[src/rtl/coproc_pkg.sv]
// Shared types and constants for the coprocessor I/O port sequencer.
// Control-word bit positions match the datapath's coprocessorIOControl decode.
package coproc_pkg;

   typedef enum logic [1:0] {
      IDLE   = 2'd0,
      HOLD   = 2'd1,
      ACCESS = 2'd2,
      RESP   = 2'd3
   } state_e;

   localparam int CP_WE   = 0;
   localparam int CP_CSR  = 3;
   localparam int CP_HOLD = 4;

   localparam int CTRL_W     = 5;
   localparam int CP_ADDR_W  = 15;
   localparam int REQ_ADDR_W = 12;
   localparam int REG_IDX_W  = 5;

endpackage

[src/rtl/rr_arbiter2.sv]
// Two-way round-robin arbiter; the pointer remembers the last granted requester.
module rr_arbiter2 (
   input  logic       clk,
   input  logic       reset,
   input  logic [1:0] req,
   input  logic       advance,
   output logic [1:0] grant
);

   logic ptr_q, ptr_d;

   always_comb begin
      grant = 2'b00;
      case (req)
         2'b01:   grant = 2'b01;
         2'b10:   grant = 2'b10;
         // On a tie the requester that did not win last time goes first
         2'b11:   grant = ptr_q ? 2'b01 : 2'b10;
         default: grant = 2'b00;
      endcase
      ptr_d = ptr_q;
      if (advance && (grant != 2'b00)) ptr_d = grant[1];
   end

   always_ff @(posedge clk) begin
      if (reset) ptr_q <= 1'b1;
      else       ptr_q <= ptr_d;
   end

endmodule

[src/rtl/coproc_access_ctrl.sv]
// Arbitrates debug-host and fault-handler register/CSR accesses onto the datapath
// coprocessor port, holding the core for exactly two cycles around each access.
module coproc_access_ctrl
   import coproc_pkg::*;
#(
   parameter int N = 64
) (
   input  logic                       clk,
   input  logic                       reset,
   input  logic [1:0]                 req_valid,
   output logic [1:0]                 req_ready,
   input  logic [1:0]                 req_write,
   input  logic [1:0]                 req_csr,
   input  logic [1:0][REQ_ADDR_W-1:0] req_addr,
   input  logic [1:0][N-1:0]          req_wdata,
   output logic [1:0]                 resp_valid,
   output logic                       resp_err,
   output logic [N-1:0]               resp_rdata,
   output logic [CP_ADDR_W-1:0]       coprocessorIOAddr,
   output logic [CTRL_W-1:0]          coprocessorIOControl,
   output logic [N-1:0]               coprocessorIODataOut,
   input  logic [N-1:0]               coprocessorIODataIn,
   output logic                       busy
);

   state_e state_q, state_d;

   logic [1:0] grant;
   logic       accept;
   logic       win;

   logic                  owner_q, owner_d;
   logic                  write_q, write_d;
   logic                  csr_q, csr_d;
   logic [REQ_ADDR_W-1:0] addr_q, addr_d;
   logic [N-1:0]          wdata_q, wdata_d;

   logic [CP_ADDR_W-1:0] cp_addr_q, cp_addr_d;
   logic [CTRL_W-1:0]    cp_ctrl_q, cp_ctrl_d;
   logic [N-1:0]         cp_dout_q, cp_dout_d;
   logic [1:0]           resp_valid_q, resp_valid_d;
   logic                 resp_err_q, resp_err_d;
   logic [N-1:0]         resp_rdata_q, resp_rdata_d;
   logic                 busy_q, busy_d;

   rr_arbiter2 u_arb (
      .clk     (clk),
      .reset   (reset),
      .req     (req_valid),
      .advance (accept),
      .grant   (grant)
   );

   assign req_ready = ((state_q == IDLE) && !reset) ? grant : 2'b00;
   assign accept    = |(req_valid & req_ready);
   assign win       = req_ready[1];

   always_comb begin
      state_d      = state_q;
      owner_d      = owner_q;
      write_d      = write_q;
      csr_d        = csr_q;
      addr_d       = addr_q;
      wdata_d      = wdata_q;
      cp_addr_d    = '0;
      cp_ctrl_d    = '0;
      cp_dout_d    = '0;
      resp_valid_d = 2'b00;
      resp_err_d   = 1'b0;
      resp_rdata_d = '0;

      // Outputs are registered, so each branch sets what the next state drives
      case (state_q)
         IDLE: begin
            if (accept) begin
               state_d            = HOLD;
               owner_d            = win;
               write_d            = req_write[win];
               csr_d              = req_csr[win];
               addr_d             = req_addr[win];
               wdata_d            = req_wdata[win];
               cp_ctrl_d[CP_HOLD] = 1'b1;
               cp_addr_d          = {{(CP_ADDR_W-REQ_ADDR_W){1'b0}}, req_addr[win]};
            end
         end
         HOLD: begin
            state_d            = ACCESS;
            cp_ctrl_d[CP_HOLD] = 1'b1;
            cp_ctrl_d[CP_CSR]  = csr_q & ~write_q;
            // CSR writes are refused: no strobe, flagged as an error in RESP
            cp_ctrl_d[CP_WE]   = write_q & ~csr_q;
            cp_addr_d          = {{(CP_ADDR_W-REQ_ADDR_W){1'b0}}, addr_q};
            cp_dout_d          = (write_q & ~csr_q) ? wdata_q : '0;
         end
         ACCESS: begin
            state_d               = RESP;
            resp_valid_d[owner_q] = 1'b1;
            resp_err_d            = write_q & csr_q;
            resp_rdata_d          = write_q ? '0 : coprocessorIODataIn;
         end
         RESP: begin
            state_d = IDLE;
         end
         default: state_d = IDLE;
      endcase

      busy_d = (state_d != IDLE);
   end

   always_ff @(posedge clk) begin
      if (reset) begin
         state_q      <= IDLE;
         cp_addr_q    <= '0;
         cp_ctrl_q    <= '0;
         cp_dout_q    <= '0;
         resp_valid_q <= 2'b00;
         resp_err_q   <= 1'b0;
         resp_rdata_q <= '0;
         busy_q       <= 1'b0;
      end else begin
         state_q      <= state_d;
         cp_addr_q    <= cp_addr_d;
         cp_ctrl_q    <= cp_ctrl_d;
         cp_dout_q    <= cp_dout_d;
         resp_valid_q <= resp_valid_d;
         resp_err_q   <= resp_err_d;
         resp_rdata_q <= resp_rdata_d;
         busy_q       <= busy_d;
      end
   end

   always_ff @(posedge clk) begin
      owner_q <= owner_d;
      write_q <= write_d;
      csr_q   <= csr_d;
      addr_q  <= addr_d;
      wdata_q <= wdata_d;
   end

   assign coprocessorIOAddr    = cp_addr_q;
   assign coprocessorIOControl = cp_ctrl_q;
   assign coprocessorIODataOut = cp_dout_q;
   assign resp_valid           = resp_valid_q;
   assign resp_err             = resp_err_q;
   assign resp_rdata           = resp_rdata_q;
   assign busy                 = busy_q;

endmodule

[config.mk]
export PLATFORM = ihp-sg13g2
export DESIGN_NAME = coproc_access_ctrl
export DESIGN_NICKNAME = d
export VERILOG_FILES = /design/src/rtl/coproc_pkg.sv /design/src/rtl/rr_arbiter2.sv /design/src/rtl/coproc_access_ctrl.sv
export SDC_FILE = /design/constraint.sdc
export NUM_CORES = 1
export LEC_CHECK = 0
export ABC_AREA = 1
export BUFFER_PORTS_ARGS = -buffer_cell sg13g2_buf_1
export CORE_UTILIZATION = 50
export DETAILED_ROUTE_END_ITERATION = 6
export PLACE_DENSITY_LB_ADDON = 0.1
export SLEW_MARGIN = 0
export SYNTH_ARGS = -nofsm -noshare
export SYNTH_HDL_FRONTEND = slang
export SYNTH_SLANG_ARGS = --single-unit
[constraint.sdc]
create_clock -name clk -period 1.7 [get_ports clk]
set_clock_uncertainty 0.2 [all_clocks]
set_input_delay 0.085 -clock clk [delete_from_list [all_inputs] [get_ports clk]]
set_output_delay 0.085 -clock clk [all_outputs]
set_load 0.05 [all_outputs]
==> flow_summary.json, run 1 <==
{
  "vdd_ir_drop_max_mv": 10.2,
  "cp-end-kind": "flop",
  "grt_remaining_overflow": 0,
  "rsz0062_at_grt": "no",
  "drc": 0,
  "synth_area_leaders": "dfrbpq_1 (67%), nand2b_1 (7.2%), nand3_1 (5.0%)",
  "antenna_found_initial": 0,
  "nets": 2010,
  "grt_use_total_pct": 13.4,
  "grt_pass1_wl_um": 72000,
  "cts_inserted_buffers": 38,
  "regToRegSetupSlack_ns": 0.18,
  "required_ns": 1.65,
  "cap_viol_max_count": 0,
  "finalCritPeriodShare_pct": 93.1,
  "netlist.area_leader.share_pct": 66.7,
  "yosys.area.top_type": "dfrbpq_1",
  "whs_path_depth": 5,
  "path_class": "in2reg",
  "slowest_delay_ns": 0.36,
  "power-per-cell-area_mw_per_mm2": 620,
  "synthMuxAreaShare_pct": 0,
  "hp-class": "in2reg",
  "cts_tree": "built",
  "initial_core_util_pct": 50.7,
  "synth_area_sq_mm": 0.0168,
  "rows": 48,
  "post-route-cell-area_sq_mm": 0.0266,
  "diodes": 0,
  "crit_fanout": 8,
  "slew_viol_final": 0,
  "regToRegStartpoint": "state_q[1]",
  "ant_nets": 0,
  "critical_path.startpoint": "reset",
  "cp_slowest_cell": "dlygate4sd3_1",
  "max_freq_mhz": 632,
  "ys_ff_latch": 229,
  "worstSkewPairLatency_ns": 0.29,
  "endpoint": "resp_rdata[24]",
  "final-setup-viol-count": 0,
  "grt_max_degree": 9,
  "drtIter0Drc": 501,
  "placedInstanceArea_sq_mm": 0.0213,
  "synth_compound_area_share_pct": 4.99,
  "via_count": 8996,
  "r2r_cells": 8,
  "tightest_slew_ns": 0.297,
  "yosys_warnings": 1,
  "wl_metal2_um": 25500,
  "clockRootBuffer": "buf_8",
  "topRoutingLayerUsed": "Metal5",
  "cp_common_cell": "buf_1",
  "ios": 378,
  "core_sq_mm": 0.0332,
  "grt_pass1_vias": 9068,
  "clock_path_buffers": 3,
  "drive_above_1_share_pct": 4.03,
  "die-area_sq_mm": 0.0477,
  "slew_headroom_pct": 88.2,
  "crit_chain": "dlygate4sd3_1 > buf_1 > inv_1 > nand3_1 > nand2b_1 > buf_2 > buf_1 > nor2b_1",
  "crit_arrival_ns": 1.53,
  "cts_setup_buffers": 0,
  "taps": 0,
  "ys_seq_area_share_pct": 66.7,
  "synth_cell_types": 20,
  "wirelength_um": 49000,
  "h-tree-depth": 3,
  "first_pass_iters": 5,
  "die_h_um": 218,
  "syn-instance-count": 889,
  "cp-start-kind": "primary input",
  "status": "finished, final reports clean",
  "setup_tns_ns": 0,
  "portBuffers": 372,
  "clk_pin_slew_ns": 0.03,
  "synthSimpleGateAreaFrac_pct": 20.4,
  "avgSynthCellArea_sq_um": 18.9,
  "numClockSinks": 229,
  "period_needed_ns": 1.58,
  "area_growth_pct": 58.2,
  "wl_metal4_um": 3300,
  "dp_hpwl_um": 30900,
  "leakagePower_nw": 661,
  "finalHoldViolCount": 0,
  "die_w_um": 218,
  "gp_congestion": 0.605,
  "via_per_inst": 5.03,
  "wl_metal3_um": 20200,
  "detail_route.wl_per_cell_um": 27.4,
  "r2r_end": "wdata_q[52]",
  "fanout_violations": 0,
  "synth_xor_area_share_pct": 0,
  "synth_comb_area_leader": "simple AND/OR/NAND/NOR gates"
}
## routing by layer
layer	vias to the layer above	GRT usage (%)
Metal3	391	19.4
Metal2	4096	35.0
Metal4	4	1.33
Metal1	4505	-
Metal5	-	0
## placed cells by master, fill, tap and decap left out, types with 13 or more instances in the layout
master	synthesis	routed
buf_1	17	437
dfrbpq_1	229	229
tiehi	1	229
dlygate4sd3_1	0	222
nand2b_1	134	134
inv_1	110	110
nand3_1	92	92
o21ai_1	79	79
nor2_1	71	71
nor2b_1	65	65
buf_16	0	32
nand2_1	31	29
buf_8	11	17
buf_2	17	13
## cell usage after synthesis, drive strengths merged
cell type  count
a21oi         13
buf           57
dfrbpq       229
inv          112
nand2         32
nand2b       134
nand3         92
nor2          71
nor2b         65
nor3           3
o21ai         79
tiehi          1
tielo          1
## report_power, final
group / switching [W] / total, W / internal [W]
Combinational: 0.00164 / 0.00267 / 0.00103
Sequential: 0.000218 / 0.00909 / 0.00887
Clock: 0.00160 / 0.00476 / 0.00316
## final cells by class
class	count	area, sq um
Clock buffer	42	1690
Timing Repair Buffer	682	7120
Sequential cell	229	11200
Tie cell	234	1700
Multi-Input combinational cell	489	4270
Inverter	112	613
Fill cell	1149	6570
## registers in the layout (all words and copies together), names as in the netlist, 2 cells and up
register / count
state_q: 2
resp_rdata: 64
addr_q: 12
coprocessorIODataOut: 64
wdata_q: 64
coprocessorIOAddr: 12
resp_valid: 2
coprocessorIOControl: 3
## per-stage QoR
stage / hold slack [ns] / std cells / worst slack (ns) / utilization [%] / power, W
finish: 0.0545 / 1788 / 0.117 / 80.2 / 0.0165
global route: 0.0597 / 1788 / 0.0270 / 80.2 / 0.0170
CTS: 0.0259 / 1788 / 0.0179 / 80.2 / 0.0164
detailed placement: 0.0332 / 1524 / 0.164 / 64.2 / 0.0114
global placement: 0.0330 / 1523 / 0.212 / 64.1 / 0.0113
floorplan: -0.0249 / 1121 / 0.492 / - / 0.0108
## critical path, delay by kind of cell
kind                   cells  cell delay, ns
buffers and inverters      5            0.90
AND/OR/NAND/NOR            3            0.55
## worst min path at each step
stage               slack [ns]              to                     from
floorplan                -0.02   resp_rdata[0]   coprocessorIODataIn[0]
global placement          0.03  resp_rdata[13]  coprocessorIODataIn[13]
detailed placement        0.03  resp_rdata[41]  coprocessorIODataIn[41]
CTS                       0.03       addr_q[2]             req_valid[1]
global route              0.06         owner_q             req_valid[0]
finish                    0.05         owner_q             req_valid[0]
## logic make-up (layout without fill, tap and decap cells)
| logic type | after synthesis | count (layout) |
|---|---|---|
| simple gates | 397 | 397 |
| flops | 229 | 229 |
| buf+inv | 169 | 836 |
| compound gates | 92 | 92 |
| other cells | 2 | 234 |
## timing repair
| item | 4_1_cts | 5_1_grt |
|---|---|---|
| hold endpoints to repair | 155 | 0 |
| hold buffers | 222 | 0 |
| setup endpoints to repair | 0 | 4 |
| gates resized for setup | 0 | 3 |
No activity file was read; power rests on OpenSTA's default activity.
==> inputs of run 2 (changes only) <==
--- a/config.mk
+++ b/config.mk
@@ -6,9 +6,9 @@
 export NUM_CORES = 1
 export LEC_CHECK = 0
 export ABC_AREA = 1
-export BUFFER_PORTS_ARGS = -buffer_cell sg13g2_buf_1
-export CORE_UTILIZATION = 50
+export CORE_UTILIZATION = 55
 export DETAILED_ROUTE_END_ITERATION = 6
+export DONT_BUFFER_PORTS = 1
 export PLACE_DENSITY_LB_ADDON = 0.1
 export SLEW_MARGIN = 0
 export SYNTH_ARGS = -nofsm -noshare
==> flow_summary.json, run 2 (same netlist as run 1, synthesis figures left out) <==
{
  "wl_metal3_um": 18900,
  "r2r_end": "coprocessorIOAddr[3]",
  "detail_route.wl_per_cell_um": 31.3,
  "wl_metal2_um": 23700,
  "die-area_sq_mm": 0.0441,
  "dp_hpwl_um": 28900,
  "slew_headroom_pct": 88.9,
  "power-per-cell-area_mw_per_mm2": 676,
  "via_per_inst": 5.29,
  "drive_above_1_share_pct": 5.48,
  "dpl.cell_count": 1164,
  "finalHoldViolCount": 0,
  "diodes": 0,
  "portBuffers": 0,
  "clk_pin_slew_ns": 0.02,
  "multi_input_area_sq_mm": 0.00427,
  "hold_ws_ns": 0.0476,
  "regToRegSetupSlack_ns": 0.09,
  "pwr-share-seq_pct": 58.3,
  "ant_nets": 0,
  "cp-end-kind": "flop",
  "max_freq_mhz": 617,
  "ios": 378,
  "cap_viol_max_count": 0,
  "via_count": 7633,
  "cts_tree": "built",
  "die_h_um": 210,
  "period_needed_ns": 1.62,
  "h-tree-depth": 3,
  "area_growth_pct": 43.9,
  "rows": 45,
  "combPwrFrac_pct": 12.5,
  "seqCellArea_sq_mm": 0.0112,
  "slew_viol_final": 0,
  "status": "finished, final reports clean",
  "endpoint": "coprocessorIOAddr[3]",
  "regToRegStartpoint": "state_q[1]",
  "numClockSinks": 229,
  "pre_cts_ws_ns": 0.103,
  "layout_commonest_cell": "dlygate4sd3_1",
  "finalCritPeriodShare_pct": 95.3,
  "n_fill_cell": 970,
  "final-setup-viol-count": 0,
  "path_class": "in2reg",
  "crit_arrival_ns": 1.58,
  "finalNonFillerCells": 1442,
  "clockRootBuffer": "buf_8",
  "leakagePower_nw": 577,
  "grt_use_total_pct": 13.3,
  "antenna_found_initial": 0,
  "hp-class": "reg2reg",
  "gp_congestion": 0.660,
  "p_sw_w": 0.00341,
  "postLayoutCoreUtil_pct": 81.7,
  "first_pass_iters": 4,
  "wirelength_um": 45100,
  "grt_remaining_overflow": 0,
  "cts_inserted_buffers": 38,
  "r2r_cells": 7,
  "vdd_ir_drop_max_mv": 7.06,
  "core_sq_mm": 0.0296,
  "nets": 1664,
  "tightest_slew_ns": 0.278,
  "grt_pass1_vias": 7635,
  "grt_max_degree": 9,
  "setup_slack_ns": 0.0793,
  "swShare_pct": 20.8,
  "die_w_um": 210,
  "worstSkewPairLatency_ns": 0.29,
  "most-common-layout-cells": "dlygate4sd3_1 (231), tiehi (229), dfrbpq_1 (228), nand2b_1 (134), inv_1 (110)",
  "pwr-share-clk_pct": 29.2,
  "p_int_w": 0.0130,
  "initial_core_util_pct": 56.8,
  "crit_fanout": 5,
  "wl_metal4_um": 2590,
  "fanout_violations": 0,
  "clock_path_buffers": 3,
  "taps": 0,
  "required_ns": 1.66,
  "drc": 0,
  "drtIter0Drc": 425,
  "cp-start-kind": "primary input",
  "critical_path.startpoint": "reset",
  "grt_pass1_wl_um": 64700
}
-- run 2: cell types whose count changed in the layout (fill, tap and decap cells not counted) --
cell | previous run | this run
buf_1 | 437 | 75
dlygate4sd3_1 | 222 | 231
buf_2 | 13 | 15
nand2_2 | 3 | 2
buf_4 | 3 | 9
dfrbpq_1 | 229 | 228
dfrbpq_2 | 0 | 1
buf_8 | 17 | 16
nand2_1 | 29 | 30
-- run 2: layer usage --
metal   vias to the layer above  part of all wire [%]  GRT usage (%)
Metal5                        -                     0              0
Metal4                        0                   5.7           1.25
Metal3                      285                    42           19.4
Metal2                     3531                    52           34.5
Metal1                     3817                     -              -
-- run 2: power by group through the flow --
stage          Sequential (W)  Clock, W  Combinational (W)
6_report              0.00954   0.00477            0.00205
5_1_grt               0.00961   0.00498            0.00228
4_1_cts               0.00954   0.00474            0.00194
3_5_place_dp          0.00960         0            0.00157
3_3_place_gp          0.00958         0            0.00153
2_1_floorplan         0.00948         0            0.00127
-- run 2: critical path, cell delays in order --
cell and delay (ns):
dlygate4sd3_1 0.40, nor3_2 0.13, buf_1 0.10, buf_1 0.14, nand3_1 0.12, dlygate4sd3_1 0.42, nand3_1 0.09, a21oi_1 0.08
-- run 2: final cells by class --
type,instances,area share [%]
Tie cell,234,7.01
Inverter,112,2.53
Clock buffer,42,6.97
Timing Repair Buffer,336,19.5
Multi-Input combinational cell,489,17.6
Sequential cell,229,46.3
-- run 2: repair_timing --
action / 4_1_cts / 5_1_grt
gates resized for setup: 1 / 5
setup endpoints to repair: 1 / 5
cloned: 0 / 0
pin swaps: 0 / 3
setup buffers: 0 / 5
hold endpoints to repair: 164 / 3
hold buffers: 231 / 2
-- run 2: through the flow --
step | instance area (sq um) | TNS [ns] | total power (W)
floorplan | 18500 | 0 | 0.0108
global placement | 18700 | 0 | 0.0111
detailed placement | 18700 | 0 | 0.0112
CTS | 24100 | 0 | 0.0162
global route | 24200 | -0.00755 | 0.0169
finish | 24200 | 0 | 0.0164
-- run 2: how the worst min path moves through the flow --
stage                                end                    start  cells after the start
after floorplan            resp_rdata[0]   coprocessorIODataIn[0]                      1
after global placement     resp_rdata[3]   coprocessorIODataIn[3]                      1
after detailed placement  resp_rdata[24]  coprocessorIODataIn[24]                      1
after CTS                 resp_rdata[54]  coprocessorIODataIn[54]                      2
after global routing       resp_rdata[3]   coprocessorIODataIn[3]                      2
final                      resp_valid[0]                  owner_q                      1
==> inputs of run 3 (changes only) <==
--- a/config.mk
+++ b/config.mk
@@ -5,10 +5,10 @@
 export SDC_FILE = /design/constraint.sdc
 export NUM_CORES = 1
 export LEC_CHECK = 0
-export ABC_AREA = 1
 export CORE_UTILIZATION = 55
 export DETAILED_ROUTE_END_ITERATION = 6
 export DONT_BUFFER_PORTS = 1
+export GPL_TIMING_DRIVEN = 0
 export PLACE_DENSITY_LB_ADDON = 0.1
 export SLEW_MARGIN = 0
 export SYNTH_ARGS = -nofsm -noshare
==> flow_summary.json, run 3 <==
{
  "crit_chain": "nand2b_1 > or2_1 > buf_2 > nor2_1 > buf_2 > buf_2 > buf_2 > buf_2 > and2_1",
  "crit_family": "buffers and inverters",
  "cp.depth": 9,
  "die-area_sq_mm": 0.0428,
  "period_needed_ns": 1.60,
  "grt_max_degree": 11,
  "via_count": 7760,
  "diodes": 0,
  "ios": 378,
  "nets": 1582,
  "grt_pass1_vias": 7773,
  "netlist.area_leader.share_pct": 69.1,
  "synthTopCellsByCount": "dfrbpq_1 (229), and2_1 (128), nand2_1 (97), a22oi_1 (90)",
  "wl_metal2_um": 24300,
  "leakagePower_nw": 573,
  "setup_tns_ns": 0,
  "synth_area_sq_mm": 0.0162,
  "grt_use_total_pct": 14.1,
  "portBuffers": 0,
  "numClockSinks": 229,
  "rsz0062_at_grt": "no",
  "cp_slowest_cell": "dfrbpq_1",
  "path_class": "reg2reg",
  "taps": 0,
  "yosys_warnings": 1,
  "drtIter0Drc": 429,
  "endpoint": "resp_rdata[54]",
  "regToRegStartpoint": "state_q[1]",
  "finalCritPeriodShare_pct": 94.4,
  "whs_path_depth": 5,
  "first_pass_iters": 4,
  "ys_seq_area_share_pct": 69.1,
  "ys_ff_latch": 229,
  "r2r_cells": 9,
  "path_buf_inv": 5,
  "r2r_end": "resp_rdata[54]",
  "area_growth_pct": 46.7,
  "ant_nets": 0,
  "clk_pin_slew_ns": 0.03,
  "regToRegSetupSlack_ns": 0.1,
  "wl_metal4_um": 2390,
  "syn-instance-count": 805,
  "vdd_ir_drop_max_mv": 6.83,
  "wl_metal3_um": 20100,
  "drive_above_1_share_pct": 7.50,
  "core_sq_mm": 0.0291,
  "hp-class": "in2reg",
  "clockRootBuffer": "buf_8",
  "cts_tree": "built",
  "tightest_slew_ns": 0.428,
  "grt_pass1_wl_um": 65800,
  "critical_path.startpoint": "state_q[1]",
  "avgSynthCellArea_sq_um": 20.2,
  "antenna_found_initial": 0,
  "finalPower_w": 0.0154,
  "synth_area_leaders": "dfrbpq_1 (69%), and2_1 (7.2%), a22oi_1 (6.0%)",
  "via_per_inst": 5.71,
  "cp_common_cell": "buf_2",
  "wirelength_um": 46800,
  "slew_viol_final": 0,
  "slew_headroom_pct": 82.9,
  "power-per-cell-area_mw_per_mm2": 647,
  "fanout_violations": 0,
  "placedInstanceArea_sq_mm": 0.0183,
  "status": "finished, final reports clean",
  "yosys.area.top_type": "dfrbpq_1",
  "slowest_delay_ns": 0.25,
  "detail_route.wl_per_cell_um": 34.4,
  "synth_most_common_cell": "dfrbpq_1",
  "rows": 45,
  "dp_hpwl_um": 30600,
  "cp-end-kind": "flop",
  "post-route-cell-area_sq_mm": 0.0238,
  "crit_arrival_ns": 1.57,
  "cap_viol_max_count": 0,
  "ys.flop_type": "dfrbpq_1",
  "grt_remaining_overflow": 0,
  "n_fill_cell": 943,
  "drc": 0,
  "most-common-layout-cells": "dfrbpq_1 (229), tiehi (229), dlygate4sd3_1 (227), and2_1 (128), nand2_1 (97)",
  "required_ns": 1.66,
  "initial_core_util_pct": 55.7,
  "finalHoldViolCount": 0,
  "cts_inserted_buffers": 38,
  "die_h_um": 207,
  "clock_path_buffers": 3,
  "worstSkewPairLatency_ns": 0.29,
  "synth_cell_types": 23,
  "die_w_um": 207,
  "final-setup-viol-count": 0,
  "gp_congestion": 0.586,
  "h-tree-depth": 3,
  "crit_fanout": 8,
  "max_freq_mhz": 623,
  "cp-start-kind": "flop"
}
==> run 3: layout make-up <==
type | count | area (sq um) | area share, %
clock buffers | 42 | 1690 | 7.09
repair buffers | 281 | 4180 | 17.5
tie cells | 234 | 1700 | 7.13
flip-flops and latches | 229 | 11200 | 47.1
multi-input cells | 429 | 3960 | 16.6
inverters | 83 | 454 | 1.90
plain buffers | 62 | 613 | 2.58
==> run 3: kinds of logic (layout without fill, tap and decap cells) <==
| logic type | count (synthesis) | in the layout | synth area share, % |
|---|---|---|---|
| simple gates | 244 | 244 | 12.6 |
| flops | 229 | 229 | 69.1 |
| buf+inv | 145 | 468 | 6.52 |
| other cells | 2 | 234 | 0.0894 |
| compound gates | 185 | 185 | 11.7 |
==> run 3: through the flow <==
step	instances	worst slack, ns	hold WS, ns	utilization [%]
after floorplan	1037	0.217	-0.0556	-
after global placement	1037	-0.00530	-0.0433	61.5
after detailed placement	1089	-0.382	-0.0409	62.8
after CTS	1358	0.000509	0.000142	81.4
after global routing	1360	0.00124	0.0188	81.7
final	1360	0.0958	0.0111	81.7
==> run 3: metal layers <==
layer	vias up	global-route usage (%)	part of all wire, %
Metal4	2	0.958	5.1
Metal1	3719	-	-
Metal5	-	0	0
Metal2	3731	36.4	52
Metal3	308	20.8	43
==> run 3: worst reg2reg max path: stages (launching register included) <==
cell and delay, ns:
dfrbpq_1 0.25, nand2b_1 0.11, or2_1 0.12, buf_2 0.10, nor2_1 0.10, buf_2 0.12, buf_2 0.13, buf_2 0.12
buf_2 0.13, and2_1 0.12
==> run 3: how the worst min path moves through the flow <==
stage                            start          end  slack (ns)
final                     req_valid[0]  wdata_q[32]        0.01
after detailed placement         reset   state_q[1]       -0.04
after CTS                 req_valid[0]  wdata_q[32]      0.0001
after global placement           reset   state_q[1]       -0.04
after global routing      req_valid[0]  wdata_q[32]        0.02
after floorplan                  reset   state_q[1]       -0.06
==> run 3: what timing repair did <==
| item | in CTS | in global routing |
|---|---|---|
| setup buffers | 0 | 1 |
| endpoints found under the hold margin | 171 | 0 |
| gates resized for setup | 10 | 22 |
| pin swaps | 0 | 2 |
| hold buffers | 227 | 0 |
| setup endpoints to repair | 68 | 114 |
==> run 3: power breakdown <==
| group | switching, W | internal [W] | total [W] |
|---|---|---|---|
| logic | 0.000854 | 0.000759 | 0.00161 |
| registers | 0.000603 | 0.00840 | 0.00901 |
| clock network | 0.00163 | 0.00316 | 0.00479 |
